### src/rtl/line_fill_assembler.sv
// Line fill assembler: packs UNIT_WIDTH beats into a LINE_WIDTH cache line via a rotating one-hot slot pointer (critical-word-first, wrapping).
// Latency: line_valid one cycle after the Nth beat transfers; next fill can be accepted one cycle after line_ready.
// Backpressure: beat_ready only in FILL (dropped by fill_abort); line held in DONE until line_ready. Optional RO_CACHE_CRIT_WORD_FWD_EN enables crit-word pulse.
module line_fill_assembler #(
    parameter int LINE_WIDTH = 32,
    parameter int UNIT_WIDTH = 4
) (
    input  logic                              clk,
    input  logic                              rst,
    input  logic                              fill_start,
    input  logic [LINE_WIDTH/UNIT_WIDTH-1:0]  fill_sel,
    output logic                              fill_ready,
    input  logic                              fill_abort,
    input  logic                              beat_valid,
    input  logic [UNIT_WIDTH-1:0]             beat_data,
    output logic                              beat_ready,
    output logic                              line_valid,
    output logic [LINE_WIDTH-1:0]             line_data,
    input  logic                              line_ready,
    output logic                              crit_valid,
    output logic [UNIT_WIDTH-1:0]             crit_data
);

    localparam int N  = LINE_WIDTH / UNIT_WIDTH;
    localparam int CW = $clog2(N) + 1;
    localparam logic [CW-1:0] LAST = CW'(N - 1);

    typedef enum logic [1:0] {
        IDLE,
        FILL,
        DONE
    } state_t;

    state_t                  state_q, state_d;
    logic [N-1:0]            ptr_q, ptr_d;
    logic [CW-1:0]           cnt_q, cnt_d;
    logic [LINE_WIDTH-1:0]   line_q, line_d;
    logic                    line_valid_q, line_valid_d;
    logic                    fill_go;
    logic                    beat_go;
    logic [N-1:0]            sel_low;

    // Handshake decode from state, and the starting slot (lowest set bit, slot 0 when empty)
    always_comb begin
        fill_ready = (state_q == IDLE);
        beat_ready = (state_q == FILL) && !fill_abort;
        fill_go    = fill_start && fill_ready;
        beat_go    = beat_valid && beat_ready;
        sel_low    = fill_sel & (~fill_sel + N'(1));
        if (sel_low == '0) begin
            sel_low = N'(1);
        end
    end

    // Next-state logic: fill control, slot writes and pointer rotation
    always_comb begin
        state_d = state_q;
        ptr_d   = ptr_q;
        cnt_d   = cnt_q;
        line_d  = line_q;
        case (state_q)
            IDLE: begin
                if (fill_go) begin
                    state_d = FILL;
                    line_d  = '0;
                    ptr_d   = sel_low;
                    cnt_d   = '0;
                end
            end
            FILL: begin
                // Abort wins: beat_ready is already low, so no beat lands this cycle
                if (fill_abort) begin
                    state_d = IDLE;
                end else if (beat_go) begin
                    for (int k = 0; k < N; k++) begin
                        if (ptr_q[k]) begin
                            line_d[k*UNIT_WIDTH +: UNIT_WIDTH] = beat_data;
                        end
                    end
                    ptr_d = (ptr_q << 1) | (ptr_q >> (N - 1));
                    cnt_d = cnt_q + CW'(1);
                    if (cnt_q == LAST) begin
                        state_d = DONE;
                    end
                end
            end
            DONE: begin
                if (line_ready) begin
                    state_d = IDLE;
                end
            end
            default: begin
                state_d = IDLE;
            end
        endcase
        line_valid_d = (state_d == DONE);
    end

    // State and datapath registers
    always_ff @(posedge clk) begin
        if (rst) begin
            state_q      <= IDLE;
            ptr_q        <= '0;
            cnt_q        <= '0;
            line_q       <= '0;
            line_valid_q <= 1'b0;
        end else begin
            state_q      <= state_d;
            ptr_q        <= ptr_d;
            cnt_q        <= cnt_d;
            line_q       <= line_d;
            line_valid_q <= line_valid_d;
        end
    end

    assign line_valid = line_valid_q;
    assign line_data  = line_q;

`ifdef RO_CACHE_CRIT_WORD_FWD_EN
    logic                  first_beat;
    logic                  crit_valid_q;
    logic [UNIT_WIDTH-1:0] crit_data_q;

    assign first_beat = beat_go && (cnt_q == '0);

    // One-cycle pulse with the first beat of each fill; data held until the next first beat
    always_ff @(posedge clk) begin
        if (rst) begin
            crit_valid_q <= 1'b0;
            crit_data_q  <= '0;
        end else begin
            crit_valid_q <= first_beat;
            if (first_beat) begin
                crit_data_q <= beat_data;
            end
        end
    end

    assign crit_valid = crit_valid_q;
    assign crit_data  = crit_data_q;
`else
    assign crit_valid = 1'b0;
    assign crit_data  = '0;
`endif

endmodule
### config.mk
export PLATFORM = ihp-sg13g2
export DESIGN_NAME = line_fill_assembler
export DESIGN_NICKNAME = d
export VERILOG_FILES = /design/src/rtl/line_fill_assembler.sv
export SDC_FILE = /design/constraint.sdc
export NUM_CORES = 1
export LEC_CHECK = 0
export ABC_AREA = 1
export BUFFER_PORTS_ARGS = -buffer_cell sg13g2_buf_2
export CORE_MARGIN = 18
export CORE_UTILIZATION = 40
export DETAILED_ROUTE_END_ITERATION = 16
export PLACE_DENSITY = 0.65
export REMOVE_ABC_BUFFERS = 1
export SYNTH_ARGS = -nofsm -noshare
export SYNTH_HDL_FRONTEND = slang
export SYNTH_SLANG_ARGS = --single-unit
### constraint.sdc
create_clock -name clk -period 2.8 [get_ports clk]
set_clock_uncertainty 0.1 [all_clocks]
set_input_delay 0.28 -clock clk [delete_from_list [all_inputs] [get_ports clk]]
set_output_delay 0.28 -clock clk [all_outputs]
set_load 0.005 [all_outputs]
==> impl_metrics.tcl, run 1 <==
set metrics [dict create \
    status "completed" \
    num_tap_cells 0 \
    detail_route.wirelength_mm 7.91 \
    die_area_um2 18700 \
    drv_cap 0 \
    crit_required_ps 2790 \
    path_clk_slew_ps 50 \
    cts_tree "done" \
    synth_cell_types 23 \
    hpwl_mm 6.27 \
    yosysTopAreaCellShare 0.557 \
    final_hold_viol_count 0 \
    first_pass_iters 4 \
    hold_buffers 0 \
    powerDensity_nw_per_um2 270 \
    grt_pass1_wl_mm 12.6 \
    nFillCells 614 \
    vias 1863 \
    worst_pin_slew_ps 214 \
    cts_max_level 3 \
    via_per_inst 4.92 \
    crit_fanout 8 \
    grt_max_degree 9 \
    postCtsSetupBuffers 0 \
    boundaryPins 58 \
    initial_utilization 0.410 \
    finalSetupViolations 0 \
    yosys.area.top_type "dfrbpq_1" \
    multi_input_area_um2 1540 \
    p_leak_nw 317 \
    end_kind "flip-flop" \
    arrival_ps 1610 \
    clock_sinks 46 \
    timing.hold.ws_ps 121 \
    min_from "rst" \
    drt.antenna.violating_nets 0 \
    tns_ps 0 \
    syn_to_final_growth_pct 23.1 \
    ys_warn_count 1 \
    netlist_area_um2 4050 \
    dieHeight_um 137 \
    ir_drop_uv 3170 \
    routedWlPerCell_um 20.9 \
    nets 397 \
    synth_ff_type "dfrbpq_1" \
    num_antenna_cells 0 \
    fmax_mhz 619 \
    clk_latency_ps 230 \
    grt_pass1_vias 1983 \
    worstSetupStartpointType "flip-flop" \
    cts_buffers 9 \
    ys_ff_latch 46 \
    register_area_um2 2250 \
    fin_crit_ps 1610 \
    post_cts_resized 0 \
    core-area_um2 9860 \
    synth_cells 268 \
    antenna_found_initial 0 \
    root_buffer "buf_4" \
    synth.most_common_cell "nor2_1" \
    drc 0 \
    dr.first_iter.drc_count 109 \
    r2r-start "state_q[0]$_SDFF_PP0_" \
    rows 26 \
    criticalPathCategory "reg2reg" \
    yosys-top-cells-area "dfrbpq_1 56%, nor2_1 13%, nor3_1 6.5%" \
    layout.cells.non_filler 379 \
    final_layout_size_suffix_gt1_frac 0.190 \
    io_buffers 52 \
    hold_path_class "in2reg" \
    period_share 0.577 \
    grt_overflow_total 0 \
    cts.path.max_buffers 2 \
    setup.worst_path.start "state_q[0]$_SDFF_PP0_" \
    yosysSeqAreaShare 0.557 \
    gp_congestion 0.482 \
    drv_fanout 0 \
    relSlewSlack 0.915 \
    grt_usage 0.0625 \
    dp.cells 368 \
    die_w_um 137 \
    drv_slew 0 \
    syn_area_per_cell_um2 15.1 \
    rsz0062_at_grt "false" \
    yosys-top-cells-count "70 x nor2_1, 46 x dfrbpq_1, 34 x nand2_1, 29 x nor3_1, 27 x a21oi_1" \
]
-- worst paths after layout --
path / to / slack [ps] / depth (start not counted)
max: line_data[16]$_SDFFE_PP0P_ / 1190 / 10
max reg2reg: line_data[16]$_SDFFE_PP0P_ / 1190 / 10
min reg2reg: cnt_q[1]$_SDFFE_PP0P_ / 200 / 2
min: line_data[24]$_SDFFE_PP0P_ / 120 / 2
-- cell families (layout without fill, tap and decap cells) --
kind of cell / Yosys count / count (layout) / share of synthesized area
compound gates: 31 / 31 / 0.0708
buf+inv: 34 / 96 / 0.0587
other cells: 2 / 51 / 0.00359
flops: 46 / 46 / 0.557
simple gates: 155 / 155 / 0.310
-- sequential cells by signal, summed over array words and instances (netlist names) --
signal     cells
ptr_q          8
cnt_q          4
state_q        2
line_data     32
-- worst max-delay path, stage by stage (launching register included) --
cell      delay [ps]
dfrbpq_1         230
inv_2             50
nor2_2           130
nand3_1          150
nand2_2           80
buf_1            160
buf_1            200
nand2b_2         110
inv_1            120
nor2_1            50
nor3_1           100
-- per-layer routing --
metal	wire, um	global-route usage
Metal2	4510	0.164
Metal3	3240	0.0940
Metal4	156	0
Metal5	0	0
-- layout make-up --
type	count	area share
Clock buffer	9	0.0262
Clock inverter	2	0.00218
Inverter	20	0.0222
Multi-Input combinational cell	186	0.309
Sequential cell	46	0.452
Tie cell	51	0.0743
Timing Repair Buffer	65	0.114
-- placed cells by master, fill, tap and decap left out, drive strengths merged --
cell type	count
a22oi	1
nor3	29
nor2b	2
buf	74
nand3	5
nor2	72
tiehi	46
inv	22
nand3b	1
dfrbpq	46
o21ai	2
nand2b	8
nand2	38
a21oi	27
tielo	5
a21o	1
-- power breakdown --
part           total (mW)  switching (mW)  internal, mW
logic               0.138          0.0838        0.0541
clock network       0.264           0.144         0.120
registers           0.945          0.0121         0.933
-- stage by stage --
| step | instance area (um2) | total power, mW | setup slack, ps | util |
|---|---|---|---|---|
| floorplan | 4270 | 1.03 | 1480 | - |
| global placement | 4840 | 1.09 | 1200 | 0.491 |
| detailed placement | 4840 | 1.10 | 1130 | 0.491 |
| CTS | 4980 | 1.36 | 1120 | 0.505 |
| global route | 4980 | 1.41 | 933 | 0.505 |
| finish | 4980 | 1.35 | 1190 | 0.505 |
Note: power is estimated with default switching activity, not from simulation.
==> run 2: changes to the inputs <==
==> constraint.sdc (replaced) <==
create_clock -name clk -period 1.6 [get_ports clk]
set_clock_uncertainty 0.1 [all_clocks]
set_input_delay 0.16 -clock clk [delete_from_list [all_inputs] [get_ports clk]]
set_output_delay 0.16 -clock clk [all_outputs]
set_load 0.005 [all_outputs]
==> impl_metrics.tcl, run 2 (synthesized netlist as in run 1, its figures left out) <==
set metrics [dict create \
    root_buffer "buf_4" \
    vias 1863 \
    rsz0062_at_grt "false" \
    antenna_found_initial 0 \
    worstSetupStartpointType "flip-flop" \
    ir_drop_uv 4220 \
    grt_max_degree 9 \
    crit_required_ps 1610 \
    dp.cells 369 \
    clock_sinks 46 \
    criticalPathCategory "reg2reg" \
    layout.cells.non_filler 381 \
    via_per_inst 4.89 \
    powerDensity_nw_per_um2 469 \
    grt_usage 0.0588 \
    initial_utilization 0.410 \
    r2r_end "line_data[9]$_SDFFE_PP0P_" \
    dr.first_iter.drc_count 105 \
    p_leak_nw 314 \
    grt_pass1_wl_mm 12.0 \
    p_sw_mw 0.406 \
    p_sw_frac 0.173 \
    fmax_mhz 727 \
    io_buffers 52 \
    endpoint "line_data[9]$_SDFFE_PP0P_" \
    cts_tree "done" \
    nets 399 \
    stdcell_area_um2 5010 \
    clk_latency_ps 230 \
    metal2_length_mm 4.18 \
    seq_power_share 0.705 \
    die_w_um 137 \
    first_pass_iters 4 \
    wl_metal3_mm 3.26 \
    final_common_cell "nor2_1" \
    hold_depth 3 \
    syn_to_final_growth_pct 23.7 \
    r2r_cells 9 \
    clockPowerShare 0.193 \
    cts_max_level 3 \
    timing.hold.ws_ps 45.2 \
    setup.worst_path.start "state_q[0]$_SDFF_PP0_" \
    grt_overflow_total 0 \
    drv_cap 0 \
    total_power_mw 2.35 \
    dieHeight_um 137 \
    drt.antenna.violating_nets 0 \
    core-area_um2 9860 \
    arrival_ps 1380 \
    path_clk_slew_ps 40 \
    drv_slew 0 \
    fin_crit_ps 1380 \
    end_kind "flip-flop" \
    grt_pass1_vias 1999 \
    drc 0 \
    layout_common_cells "70 x nor2_1, 52 x buf_2, 46 x dfrbpq_1, 46 x tiehi, 34 x nand2_1" \
    routedWlPerCell_um 19.8 \
    cts.path.max_buffers 2 \
    gp_congestion 0.481 \
    final_layout_size_suffix_gt1_frac 0.189 \
    p_comb_frac 0.102 \
    status "completed" \
    num_tap_cells 0 \
    hpwl_mm 6.06 \
    critPathMaxStageDelay_ps 220 \
    route.metal4.wl_um 88 \
    worst_pin_slew_ps 230 \
    num_antenna_cells 0 \
    path_cells "inv_2, nor2_2, nand3_1, nand2_2, buf_1, nand2_2, nor2_1, a21oi_1, nor2_1" \
    r2r-start "state_q[0]$_SDFF_PP0_" \
    finalSetupViolations 0 \
    relSlewSlack 0.908 \
    crit_fanout 8 \
    p_int_mw 1.94 \
    tns_ps 0 \
    boundaryPins 58 \
    place_area_um2 4850 \
    detail_route.wirelength_mm 7.53 \
    final_hold_viol_count 0 \
    post_cts_resized 0 \
    hold_path_class "in2reg" \
    period_share 0.860 \
    r2r_slack_ps 220 \
    cp_slowest_cell "dfrbpq_1" \
    cts_buffers 9 \
    die_area_um2 18700 \
    drv_fanout 0 \
    rows 26 \
    largest_register_ffs 32 \
]
-- run 2: worst min path at each step --
stage	start	end	slack [ps]
6_report	line_ready	state_q[1]$_SDFF_PP0_	50
5_1_grt	line_ready	state_q[1]$_SDFF_PP0_	20
4_1_cts	line_ready	state_q[1]$_SDFF_PP0_	40
3_5_place_dp	cnt_q[1]$_SDFFE_PP0P_	cnt_q[1]$_SDFFE_PP0P_	180
3_3_place_gp	cnt_q[2]$_SDFFE_PP0P_	cnt_q[2]$_SDFFE_PP0P_	180
2_1_floorplan	rst	cnt_q[3]$_SDFFE_PP0P_	110
-- run 2: power groups by stage --
stage                     sequential [mW]  combinational, mW  clock, mW
after floorplan                      1.67              0.132          0
after global placement               1.67              0.240          0
after detailed placement             1.67              0.241          0
after CTS                            1.65              0.244      0.471
after global routing                 1.66              0.278      0.518
final                                1.65              0.240      0.452
-- run 2: layer usage --
metal	vias to the layer above	track usage	share of wire
Metal1	1061	-	-
Metal2	790	0.143	0.55
Metal3	12	0.0962	0.43
Metal4	0	0.00153	0.012
Metal5	-	0	0
-- run 2: area by class of cell --
type                    instances  area [um2]
clock inverters                 2        10.9
inverters                      20         111
tie cells                      51         370
repair buffers                 67         590
clock buffers                   9         131
fillers                       618        4850
multi-input cells             186        1540
flip-flops and latches         46        2250
-- run 2: worst max-delay path, delay by kind of cell (launching register included) --
family / cells / cell delay [ps]
AO/OA/AOI/OAI: 1 / 40
buffers and inverters: 2 / 240
flip-flops: 1 / 220
AND/OR/NAND/NOR: 6 / 650
-- run 2: metrics by stage --
step	setup WS (ps)	util
after floorplan	281	-
after global placement	296	0.492
after detailed placement	221	0.492
after CTS	207	0.508
after global routing	47.6	0.508
final	225	0.508
-- run 2: what timing repair did --
action | in CTS | in global routing
endpoints found under the hold margin | 2 | 0
setup buffers | 0 | 0
hold buffers | 1 | 0
==> run 3: changes to the inputs <==
--- a/config.mk
+++ b/config.mk
@@ -8,9 +8,9 @@
 export ABC_AREA = 1
 export BUFFER_PORTS_ARGS = -buffer_cell sg13g2_buf_2
 export CORE_MARGIN = 18
-export CORE_UTILIZATION = 40
+export CORE_UTILIZATION = 35
 export DETAILED_ROUTE_END_ITERATION = 16
-export PLACE_DENSITY = 0.65
+export GPL_TIMING_DRIVEN = 1
 export REMOVE_ABC_BUFFERS = 1
 export SYNTH_ARGS = -nofsm -noshare
 export SYNTH_HDL_FRONTEND = slang
==> impl_metrics.tcl, run 3 (synthesized netlist as in run 1, its figures left out) <==
set metrics [dict create \
    die_w_um 144 \
    path_delay_family "simple AND/OR/NAND/NOR gates" \
    layout_common_cells "70 x nor2_1, 53 x buf_2, 46 x dfrbpq_1, 46 x tiehi, 34 x nand2_1" \
    post_cts_resized 0 \
    first_pass_iters 4 \
    critPathMaxStageDelay_ps 230 \
    final_layout_size_suffix_gt1_frac 0.192 \
    tns_ps 0 \
    grt_max_degree 9 \
    grt_pass1_vias 2016 \
    finalSetupViolations 0 \
    drc 0 \
    metal4_usage 0 \
    path_clk_slew_ps 50 \
    routedWlPerCell_um 20.6 \
    metal2_length_mm 4.38 \
    ir_drop_uv 11800 \
    clk_latency_ps 230 \
    clock_sinks 46 \
    layout.cells.non_filler 380 \
    cp_slowest_cell "dfrbpq_1" \
    io_buffers 52 \
    syn_to_final_growth_pct 23.6 \
    path_buf_inv 2 \
    cts_buffers 9 \
    r2r_slack_ps 230 \
    detail_route.wirelength_mm 7.82 \
    grt_pass1_wl_mm 12.5 \
    hpwl_mm 6.24 \
    worstSetupStartpointType "flip-flop" \
    crit_fanout 8 \
    drv_cap 0 \
    vias 1874 \
    root_buffer "buf_4" \
    drv_slew 0 \
    criticalPathCategory "reg2reg" \
    antenna_found_initial 0 \
    cts_max_level 3 \
    relSlewSlack 0.917 \
    powerDensity_nw_per_um2 471 \
    num_tap_cells 0 \
    hold_depth 3 \
    num_antenna_cells 0 \
    end_kind "flip-flop" \
    fin_crit_ps 1370 \
    grt_usage 0.0555 \
    core-area_um2 11300 \
    dr.first_iter.drc_count 144 \
    crit_required_ps 1610 \
    cts_tree "done" \
    final_hold_viol_count 0 \
    via_per_inst 4.93 \
    use_metal2 0.141 \
    gp_congestion 0.493 \
    top_usage_layer "Metal2" \
    setup.worst_path.start "state_q[0]$_SDFF_PP0_" \
    r2r-start "state_q[0]$_SDFF_PP0_" \
    path_depth 9 \
    die_area_um2 20600 \
    grt_overflow_total 0 \
    rows 28 \
    utilization 0.441 \
    route.metal4.wl_um 37 \
    initial_utilization 0.357 \
    drt.antenna.violating_nets 0 \
    dieHeight_um 144 \
    endpoint "line_data[8]$_SDFFE_PP0P_" \
    cts.path.max_buffers 2 \
    wl_metal3_mm 3.40 \
    status "completed" \
    largest_register_ffs 32 \
    dp.cells 368 \
    nets 398 \
    p_leak_nw 408 \
    arrival_ps 1380 \
    rsz0062_at_grt "false" \
    r2r_end "line_data[8]$_SDFFE_PP0P_" \
    path_cells "inv_2, nor2_2, nand3_1, nand2_2, buf_1, nand2_2, nor2_1, a21oi_1, nor2_1" \
    worst_pin_slew_ps 209 \
    r2r_cells 9 \
    final_common_cell "nor2_1" \
    fmax_mhz 728 \
    hold_path_class "in2reg" \
    period_share 0.858 \
    drv_fanout 0 \
    boundaryPins 58 \
    metal3_usage 0.0876 \
]
-- run 3: tightest hold or removal path: cells and delay by family --
family | cells | cell delay [ps]
and+or+nand+nor | 1 | 60
buffers and inverters | 1 | 50
AOI/OAI and AO/OA | 1 | 50
-- run 3: layer usage --
metal | up-vias | part of all wire
Metal1 | 1062 | -
Metal2 | 798 | 0.56
Metal3 | 14 | 0.43
Metal4 | 0 | 0.0047
Metal5 | - | 0
-- run 3: worst min path at each step --
stage	end	slack, ps	startpoint
4_1_cts	state_q[1]$_SDFF_PP0_	20	line_ready
3_3_place_gp	cnt_q[2]$_SDFFE_PP0P_	180	cnt_q[2]$_SDFFE_PP0P_
6_report	state_q[1]$_SDFF_PP0_	30	line_ready
2_1_floorplan	cnt_q[3]$_SDFFE_PP0P_	110	rst
5_1_grt	state_q[1]$_SDFF_PP0_	10	line_ready
3_5_place_dp	cnt_q[2]$_SDFFE_PP0P_	180	cnt_q[2]$_SDFFE_PP0P_
-- run 3: where the power goes --
part           internal (mW)  switching, mW
clock                  0.210          0.249
combinational         0.0963          0.147
sequential              1.63         0.0210
total                   1.94          0.417
-- run 3: cell type report --
cell class | count | area [um2]
fillers | 731 | 6330
flip-flops and latches | 46 | 2250
multi-input cells | 186 | 1540
repair buffers | 66 | 584
tie cells | 51 | 370
clock buffers | 9 | 131
inverters | 20 | 111
clock inverters | 2 | 10.9
-- run 3: repair_timing --
item,CTS,global route
endpoints found under the hold margin,2,0
setup buffers,0,0
hold buffers,1,0
-- run 3: stage by stage --
step                      cell area [um2]  hold slack [ps]  power (mW)  setup WS (ps)
final                                5000             26.7        2.36            227
after global routing                 5000             11.5        2.46           28.6
after CTS                            5000             18.9        2.37            219
after detailed placement             4840              181        1.92            235
after global placement               4840              175        1.91            300
after floorplan                      4270              113        1.80            281
